--- src/rtl/byte_scan_ctrl.sv ---
// byte_scan_ctrl: captures a 128-bit word and scans its 16 byte lanes, one per cycle,
// reporting the largest and smallest lane values with their lowest indices.
module byte_scan_ctrl (
  input  logic         clk,
  input  logic         rst_n,
  input  logic         start,
  input  logic         abort,
  input  logic [127:0] data_in,
  output logic         busy,
  output logic [3:0]   sel,
  output logic         done,
  output logic [7:0]   max_val,
  output logic [3:0]   max_idx,
  output logic [7:0]   min_val,
  output logic [3:0]   min_idx
);
  typedef enum logic [1:0] {IDLE, SCAN, DONE} state_t;
  state_t       state;
  logic [127:0] cap;
  logic [7:0]   lane, wmax, wmin, nmax, nmin;
  logic [3:0]   wmax_idx, wmin_idx, nmax_idx, nmin_idx;
  logic         armed, up_max, up_min;
  assign lane = cap[{sel, 3'b000} +: 8];
  assign busy = state != IDLE;
  assign done = state == DONE;
  // Lane 0 seeds the running extremes; strict compares keep the lowest index on ties.
  always_comb begin
    up_max   = (sel == 4'd0) || (lane > wmax);
    up_min   = (sel == 4'd0) || (lane < wmin);
    nmax     = up_max ? lane : wmax;
    nmax_idx = up_max ? sel : wmax_idx;
    nmin     = up_min ? lane : wmin;
    nmin_idx = up_min ? sel : wmin_idx;
  end
  // armed blocks a start on the first edge after reset release.
  always_ff @(posedge clk or negedge rst_n) begin
    if (!rst_n) begin
      state    <= IDLE;
      armed    <= 1'b0;
      cap      <= '0;
      sel      <= '0;
      wmax     <= '0;
      wmin     <= '0;
      wmax_idx <= '0;
      wmin_idx <= '0;
      max_val  <= '0;
      max_idx  <= '0;
      min_val  <= '0;
      min_idx  <= '0;
    end else begin
      armed <= 1'b1;
      case (state)
        IDLE: if (start && !abort && armed) begin
          state <= SCAN;
          cap   <= data_in;
          sel   <= '0;
        end
        SCAN: if (abort) begin
          state <= IDLE;
          sel   <= '0;
        end else begin
          wmax     <= nmax;
          wmax_idx <= nmax_idx;
          wmin     <= nmin;
          wmin_idx <= nmin_idx;
          if (sel == 4'd15) begin
            state   <= DONE;
            sel     <= '0;
            max_val <= nmax;
            max_idx <= nmax_idx;
            min_val <= nmin;
            min_idx <= nmin_idx;
          end else begin
            sel <= sel + 4'd1;
          end
        end
        default: state <= IDLE;
      endcase
    end
  end
endmodule

--- config.mk ---
export PLATFORM = ihp-sg13g2
export DESIGN_NAME = byte_scan_ctrl
export DESIGN_NICKNAME = d
export VERILOG_FILES = /design/src/rtl/byte_scan_ctrl.sv
export SDC_FILE = /design/constraint.sdc
export NUM_CORES = 1
export LEC_CHECK = 0
export ABC_AREA = 1
export BUFFER_PORTS_ARGS = -buffer_cell sg13g2_buf_2
export CORE_UTILIZATION = 55
export CTS_CLUSTER_SIZE = 8
export DETAILED_ROUTE_END_ITERATION = 6
export PLACE_DENSITY = 0.91
export SLEW_MARGIN = 20
export SYNTH_ARGS = -nofsm -noshare
export SYNTH_HDL_FRONTEND = slang
export SYNTH_SLANG_ARGS = --single-unit
export TNS_END_PERCENT = 1
--- constraint.sdc ---
create_clock -name clk -period 3.7 [get_ports clk]
set_clock_uncertainty 0.05 [all_clocks]
set_input_delay 0.185 -clock clk [delete_from_list [all_inputs] [get_ports clk]]
set_output_delay 0.185 -clock clk [all_outputs]
set_load 0.01 [all_outputs]
# Yosys cells after proc, flatten, opt, wreduce, memory -nomap -nowiden
# Cells that the tools add are included.
# classes
addsub	1
bitwise_logic	1
n_mux	12
magnitude_cmp	2
shifts	1
eq_ne	5
reduce_logical	14
# ops
cell	n
$shiftx 128x8->8	1
$mux 4	5
$mux 8	2
$gt 8x8->1	1
$lt 8x8->1	1
$pmux 4 s2	1
$reduce_and 2->1	4
$mux 2	3
$add 4x1->4 const B	1
$eq 4x4->1 const B	1
$logic_not 4->1	1
$pmux 2 s2	1
$reduce_bool 2->1	2
$ne 3x3->1 const B	1
$reduce_and 3->1	1
$eq 2x1->1 const B	1
$eq 2x2->1 const B	1
$logic_and 1x1->1	2
$logic_not 2->1	1
$logic_or 1x1->1	2
$ne 2x2->1 const B	1
$logic_not 1->1	1
$not 1->1	1
# totals
input_bits	132
output_inout_bits	30
reg_bits	183

# Longest topological paths before layout
# Gate-level depths: netlist (run 1).
# depth
word_depth	5
ltp_mapped	23
mapped_depth_nobuf	20

# Worst setup path before layout (run 1)
# Ideal clock, no wire load.
# synth_timing
kind	register to register
from	register sel[0]
to	register max_val[0]
path_stages_with_launch	21
arrival_time_ps	1611
n_path_buf	4
path_slack_ps	1921
t_required_ps	3533
path_cell_list	dfrbpq_1 -> buf_16 -> nand2_2 -> buf_4 -> inv_4 -> nand3_1 -> and2_1 -> nand3_1 -> nor2b_2 -> buf_4 -> nor2_1 -> nor2_1 -> nand2_1 -> nor2_2 -> nand3_1 -> buf_4 -> nand2_2 -> nand2_2 -> nand2_2 -> nand3_1 -> nand2_1
# synth_via
elab_chain_cells	4
# synth_lines
element	line	source
start: declaration	10	output logic [3:0] sel,
start signal: assignment	74	sel <= sel + 4'd1;
$shiftx 128x8->8	23	assign lane = cap[{sel, 3'b000} +: 8];
$gt 8x8->1	28	up_max = (sel == 4'd0) || (lane > wmax);
$logic_or 1x1->1	28	
$mux 8	30	nmax = up_max ? lane : wmax;
end signal: assignment	69	max_val <= nmax;
end: declaration	12	output logic [7:0] max_val,
# Several ways; a longest one is shown, not always the timed one.
# A chain may end at the register's enable or synchronous reset.

# Final worst setup path (run 1)
# layout_timing
from	register sel[2]
to	register max_val[5]
# Same word-level chain as after synthesis.

==> flow_summary.json, run 1 <==
{
  "metal2_length_um": 22900,
  "drc": 0,
  "synth_top_area_frac": 0.534,
  "powerDensity_nw_per_um2": 325,
  "synth_mux_area_frac": 0.130,
  "hold_viol_final": 0,
  "wl_metal4_um": 7820,
  "end_kind": "flop",
  "syn_avg_cell_area_um2": 17.4,
  "ys_seq_elements": 183,
  "synth-compound-area-share": 0.0262,
  "fp.dieH_um": 210,
  "dieArea_um2": 44000,
  "crit_path_start_kind": "flop",
  "finalSetupTns_ns": 0,
  "final_cells": 1352,
  "antenna_cells": 0,
  "final.min_clock_period_ns": 2.95,
  "reg2reg_setup_slack_ns": 0.75,
  "fin_crit_sh": 0.799,
  "clkSinkCount": 183,
  "fp.coreArea_um2": 29600,
  "cts_tree": "built",
  "slew_headroom": 0.790,
  "syn_area_um2": 16800,
  "yosysTopAreaCell": "dfrbpq_1",
  "via_count": 8979,
  "cts_root_buf": "buf_8",
  "hpwlAfterDp_um": 28500,
  "cp.arrival_ns": 3.16,
  "crit_required_ns": 3.90,
  "ir_worst_vdd_v": 0.0144,
  "numCtsBuffers": 49,
  "vias_per_cell": 6.64,
  "clkTransAtPathRegs_ns": 0.03,
  "final_nets": 1477,
  "cap_violations": 0,
  "drt-wirelength-per-cell_um": 35.4,
  "drt_wl_total_um": 47900,
  "first_global_vias": 8724,
  "std_cell_rows": 45,
  "drv_fanout": 1,
  "r2r-start": "sel[2]$_DFFE_PN0P_",
  "drive_above_1_share": 0.180,
  "hold_path_class": "in -> reg",
  "synthTopCellsByArea": "dfrbpq_1 (53%), mux2_1 (13%), nand2_1 (12%)",
  "finalPower_mw": 7.08,
  "yosys.area_share.simple": 0.238,
  "grt_util_all_layers": 0.144,
  "synth_comb_area_leader": "simple AND/OR/NAND/NOR gates",
  "final_util": 0.735,
  "worstHoldStart": "abort",
  "yosysSeqAreaShare": 0.534,
  "clockBufferDepth": 3,
  "detail-route-antenna-nets": 0,
  "setup_violations": 0,
  "place_inst": 1165,
  "outcome": "complete, but fails checks",
  "antenna_found_initial": 0,
  "cts_setup_buffers": 0,
  "synthesis.nets": 1094,
  "synth_warnings": 1,
  "area_growth_pct": 29.9,
  "io_buffers": 161,
  "leakage_nw": 709,
  "synth.distinct_cells": 32,
  "initialDrtViolationCount": 868,
  "fin_area_um2": 21800,
  "ioPinCount": 162,
  "placed_cell_area_um2": 18100,
  "syn_inst": 962,
  "clk_latency_ns": 0.38,
  "h-tree-depth": 5,
  "cp_max_fo": 8,
  "metal3WireLength_um": 17100,
  "chipWidth_um": 210,
  "failed_checks": "fanout limit",
  "grt_pass1_wl_um": 69900,
  "rsz0062_at_grt": "false",
  "initial_core_util": 0.566,
  "slew_viol_final": 0,
  "grt_max_degree": 17,
  "fmax_mhz": 338,
  "worstMarginPinSlew_ns": 0.527,
  "seq_area_um2": 8960,
  "firstDrtPassIters": 5,
  "tap_cells": 0,
  "multi_input_area_um2": 6610,
  "overflow": 0,
  "nFillCells": 1131,
  "startpoint": "sel[2]$_DFFE_PN0P_",
  "gp_congestion": 0.553,
  "path_class": "reg -> reg",
  "synthXorXnorAreaFrac": 0
}
metrics by stage:
| stage | worst slack, ns | hold WS (ns) |
|---|---|---|
| after global placement | 1.08 | 0.231 |
| after detailed placement | 0.956 | 0.236 |
| after global routing | 0.523 | 0.199 |
| final | 0.745 | 0.200 |
| after floorplan | 1.92 | 0.219 |
| after CTS | 0.909 | 0.158 |
layout make-up:
type | count | share of cell area
multi-input cells | 663 | 0.303
tie cells | 1 | 0.000333
clock inverters | 9 | 0.00225
inverters | 58 | 0.0171
flip-flops and latches | 183 | 0.411
clock buffers | 49 | 0.0690
repair buffers | 389 | 0.197
logic make-up (layout without fill, tap and decap cells):
logic type             after synthesis  after routing
and+or+nand+nor                    496            496
DFF                                183            183
muxes                              120            120
buffers and inverters              115            505
AOI/OAI and AO/OA                   47             47
other                                1              1
placed cells by master, fill, tap and decap left out, types with 33 or more instances in the layout:
| cell type | count |
|---|---|
| inv_1 | 60 |
| mux2_1 | 120 |
| dfrbpq_1 | 183 |
| buf_1 | 99 |
| nand2_1 | 267 |
| nand3_1 | 129 |
| buf_2 | 161 |
| nor2_1 | 46 |
| buf_8 | 33 |
| dlygate4sd3_1 | 129 |
cell usage after synthesis (all sizes together):
cell type and count:
nand2 284, dfrbpq 183, nand3 129, mux2 120, inv 58, buf 56, nor2 53, a21oi 27
o21ai 14, nor2b 9, nor3 7, and2 6, a22oi 5, nand2b 4, and3 2, a21o 1
dlygate4sd2 1, nand3b 1, nand4 1, tiehi 1
power by group:
group | total [mW] | switching, mW | internal [mW]
sequential | 3.45 | 0.230 | 3.22
combinational | 1.66 | 1.01 | 0.650
clock | 1.97 | 0.674 | 1.29
routing by layer:
| layer | vias to the layer above | GRT usage | part of all wire |
|---|---|---|---|
| Metal1 | 4081 | - | - |
| Metal2 | 4187 | 0.375 | 0.48 |
| Metal3 | 702 | 0.176 | 0.36 |
| Metal4 | 9 | 0.0563 | 0.16 |
| Metal5 | - | 0 | 0.00088 |
critical path: stages, from the launching register on:
cell and delay (ns):
dfrbpq_1 0.35, inv_16 0.06, buf_1 0.15, buf_1 0.18, buf_1 0.18, nand2_1 0.07, nand3_1 0.12, nand2_1 0.07
nor2_1 0.05, nand2_1 0.04, nand2_1 0.16, inv_2 0.10, nor2_1 0.06, nor2_1 0.09, nand2_1 0.08, nor2_2 0.07
nand3_1 0.21, nand2_2 0.14, buf_1 0.18, nand2_2 0.22, nand2_2 0.07, nand3_1 0.08, nand2_1 0.06
what timing repair did:
item / CTS / global route
hold buffers: 129 / 0
hold endpoints to repair: 130 / 0
resized for setup: 0 / 0
state kept, by name, indices dropped and copies added (netlist names):
register,count
wmax,8
max_idx,4
wmax_idx,4
max_val,8
wmin,8
armed,1
state,2
sel,4
wmin_idx,4
min_idx,4
cap,128
min_val,8
final timing paths:
check / to / depth (start not counted)
worst min register to register: min_idx[2]$_DFFE_PN0P_ / 2
worst max register to register: max_val[5]$_DFFE_PN0P_ / 22
max in group asynchronous: cap[25]$_DFFE_PN0P_ / 6
min in group asynchronous: cap[22]$_DFFE_PN0P_ / 2
worst max-delay path: max_val[5]$_DFFE_PN0P_ / 22
worst min-delay path: wmax[2]$_DFFE_PN0P_ / 5
Note: power is estimated with default switching activity, not from simulation.
==> inputs of run 2 (changes only) <==
==> constraint.sdc (replaced) <==
create_clock -name clk -period 2.9 [get_ports clk]
set_clock_uncertainty 0.05 [all_clocks]
set_input_delay 0.145 -clock clk [delete_from_list [all_inputs] [get_ports clk]]
set_output_delay 0.145 -clock clk [all_outputs]
set_load 0.01 [all_outputs]
==> run 2 against run 1 <==
The flow still finishes with violations (fanout limit). Final cell count up 0.44%. Clock power up 29%. Worst hold slack worse by 0.081 ns. Via count up 1.7%. Die area unchanged. Sequential power up 28%. Routed wire length up 0.10%. Clock-buffer cell count unchanged. Largest cell class unchanged.
==> flow_summary.json, run 2 (synthesized netlist as in run 1, its figures left out) <==
{
  "crit_required_ns": 3.10,
  "hold_end": "wmin_idx[0]$_DFFE_PN0P_",
  "seq_area_um2": 8960,
  "grt_util_all_layers": 0.144,
  "std_cell_rows": 45,
  "r2r-start": "sel[2]$_DFFE_PN0P_",
  "drt-wirelength-per-cell_um": 35.3,
  "initial_core_util": 0.566,
  "overflow": 0,
  "detail-route-antenna-nets": 0,
  "fmax_mhz": 356,
  "placed_cell_area_um2": 18200,
  "slew_viol_final": 0,
  "hold_path_class": "in -> reg",
  "antenna_cells": 0,
  "largest_reg_flops": 128,
  "dieArea_um2": 44000,
  "hold_viol_final": 0,
  "crit_path_start_kind": "flop",
  "cts_tree": "built",
  "multi_input_area_um2": 6610,
  "clkSinkCount": 183,
  "wl_metal4_um": 7260,
  "setup_violations": 0,
  "ir_worst_vdd_v": 0.00960,
  "use_metal3": 0.181,
  "crit_buf_inv": 3,
  "gp_congestion": 0.560,
  "final.min_clock_period_ns": 2.81,
  "drc": 0,
  "chipWidth_um": 210,
  "regMostFlops": "cap",
  "ioPinCount": 162,
  "mostFrequentLayoutCells": "nand2_1 (267), dfrbpq_1 (183), buf_2 (165)",
  "holdPathStages": 5,
  "cp.arrival_ns": 3.01,
  "fin_crit_sh": 0.969,
  "area_growth_pct": 30.2,
  "tap_cells": 0,
  "drt_wl_total_um": 47900,
  "rr_worst_depth": 20,
  "crit_chain": "buf_1 > buf_1 > nand2_1 > nand3_1 > and2_1 > nand3_1 > nand2_2 > nor2_1 > nor2_1 > nand2_1 > nand2_1 > nand2_1 > nand2_1 > nand2_1 > nand2_1 > nand2_1 > buf_1 > nand2_1 > nand3_1 > nand2_1",
  "critPathTopFamily": "simple AND/OR/NAND/NOR gates",
  "finalSetupTns_ns": 0,
  "fp.dieH_um": 210,
  "reg2reg_setup_slack_ns": 0.09,
  "numCtsBuffers": 49,
  "metal3WireLength_um": 17200,
  "hpwlAfterDp_um": 28800,
  "via_count": 9132,
  "outcome": "complete, but fails checks",
  "drv_fanout": 1,
  "cap_violations": 0,
  "crit_top_cell": "nand2_1",
  "powerDensity_nw_per_um2": 418,
  "rsz0062_at_grt": "false",
  "io_buffers": 161,
  "antenna_found_initial": 1,
  "worstHoldStart": "abort",
  "worstMarginPinSlew_ns": 0.341,
  "final_common_cell": "nand2_1",
  "gr-usage-metal2": 0.370,
  "metal2_length_um": 23200,
  "nFillCells": 1092,
  "fin_area_um2": 21900,
  "gr-usage-metal4": 0.0497,
  "firstDrtPassIters": 5,
  "slowest_delay_ns": 0.36,
  "drive_above_1_share": 0.183,
  "fp.coreArea_um2": 29600,
  "h-tree-depth": 5,
  "leakage_nw": 712,
  "failed_checks": "fanout limit",
  "initialDrtViolationCount": 854,
  "clkTransAtPathRegs_ns": 0.03,
  "cp_max_fo": 8,
  "path_class": "reg -> reg",
  "grt_pass1_wl_um": 70000,
  "end_kind": "flop",
  "grt_max_degree": 17,
  "r2r_end": "min_val[2]$_DFFE_PN0P_",
  "grt_busiest_layer": "Metal2",
  "clockBufferDepth": 3,
  "slew_headroom": 0.864,
  "vias_per_cell": 6.72,
  "clk_latency_ns": 0.38,
  "first_global_vias": 8916,
  "final_nets": 1483,
  "slowest_stage": "dfrbpq_1",
  "cts_root_buf": "buf_8"
}
run 2: timing repair:
item                                   CTS  global route
resized for setup                        0             0
setup buffers                            0             1
setup endpoints to repair                0            16
hold buffers                           128             0
endpoints found under the hold margin  128             0
run 2: worst max-delay path by stage:
stage / cells after the start / endpoint / from / slack [ns]
detailed placement: 19 / max_val[3]$_DFFE_PN0P_ / sel[1]$_DFFE_PN0P_ / 0.28
finish: 20 / min_val[2]$_DFFE_PN0P_ / sel[2]$_DFFE_PN0P_ / 0.09
global placement: 21 / min_idx[3]$_DFFE_PN0P_ / sel[1]$_DFFE_PN0P_ / 0.41
floorplan: 20 / max_val[0]$_DFFE_PN0P_ / sel[0]$_DFFE_PN0P_ / 1.12
CTS: 18 / max_val[3]$_DFFE_PN0P_ / sel[1]$_DFFE_PN0P_ / 0.20
global route: 19 / min_val[2]$_DFFE_PN0P_ / sel[2]$_DFFE_PN0P_ / 0.02
run 2: final cells by class:
cell class / instances / area share
multi-input combinational: 663 / 0.302
timing repair buffer: 395 / 0.199
tie: 1 / 0.000332
inverter: 58 / 0.0171
clock buffer: 49 / 0.0688
sequential: 183 / 0.410
clock inverter: 9 / 0.00224
run 2: power by group:
part	internal (mW)	switching [mW]	total [mW]
sequential	4.11	0.290	4.40
clock	1.65	0.895	2.54
combinational	0.861	1.33	2.19
run 2: stage by stage:
step | util | hold slack [ns] | cells | worst slack (ns) | total power, mW
3_3_place_gp | 0.614 | 0.231 | 1171 | 0.410 | 6.16
2_1_floorplan | - | 0.192 | 962 | 1.12 | 5.81
4_1_cts | 0.737 | 0.0872 | 1357 | 0.196 | 8.84
5_1_grt | 0.737 | 0.108 | 1358 | 0.0215 | 9.41
6_report | 0.737 | 0.119 | 1358 | 0.0888 | 9.13
3_5_place_dp | 0.614 | 0.233 | 1171 | 0.277 | 6.25
run 2: metal layers:
metal / part of all wire / vias to the layer above
Metal1: - / 4100
Metal2: 0.48 / 4275
Metal3: 0.36 / 733
Metal4: 0.15 / 24
Metal5: 0.0052 / -
run 2: worst register-to-register path, stage by stage (launching register included):
cell,delay [ns]
dfrbpq_1,0.36
buf_1,0.20
buf_1,0.23
nand2_1,0.11
nand3_1,0.10
and2_1,0.12
nand3_1,0.15
nand2_2,0.11
nor2_1,0.05
nor2_1,0.06
nand2_1,0.07
nand2_1,0.05
nand2_1,0.08
nand2_1,0.06
nand2_1,0.07
nand2_1,0.14
nand2_1,0.25
buf_1,0.18
nand2_1,0.08
nand3_1,0.11
nand2_1,0.06
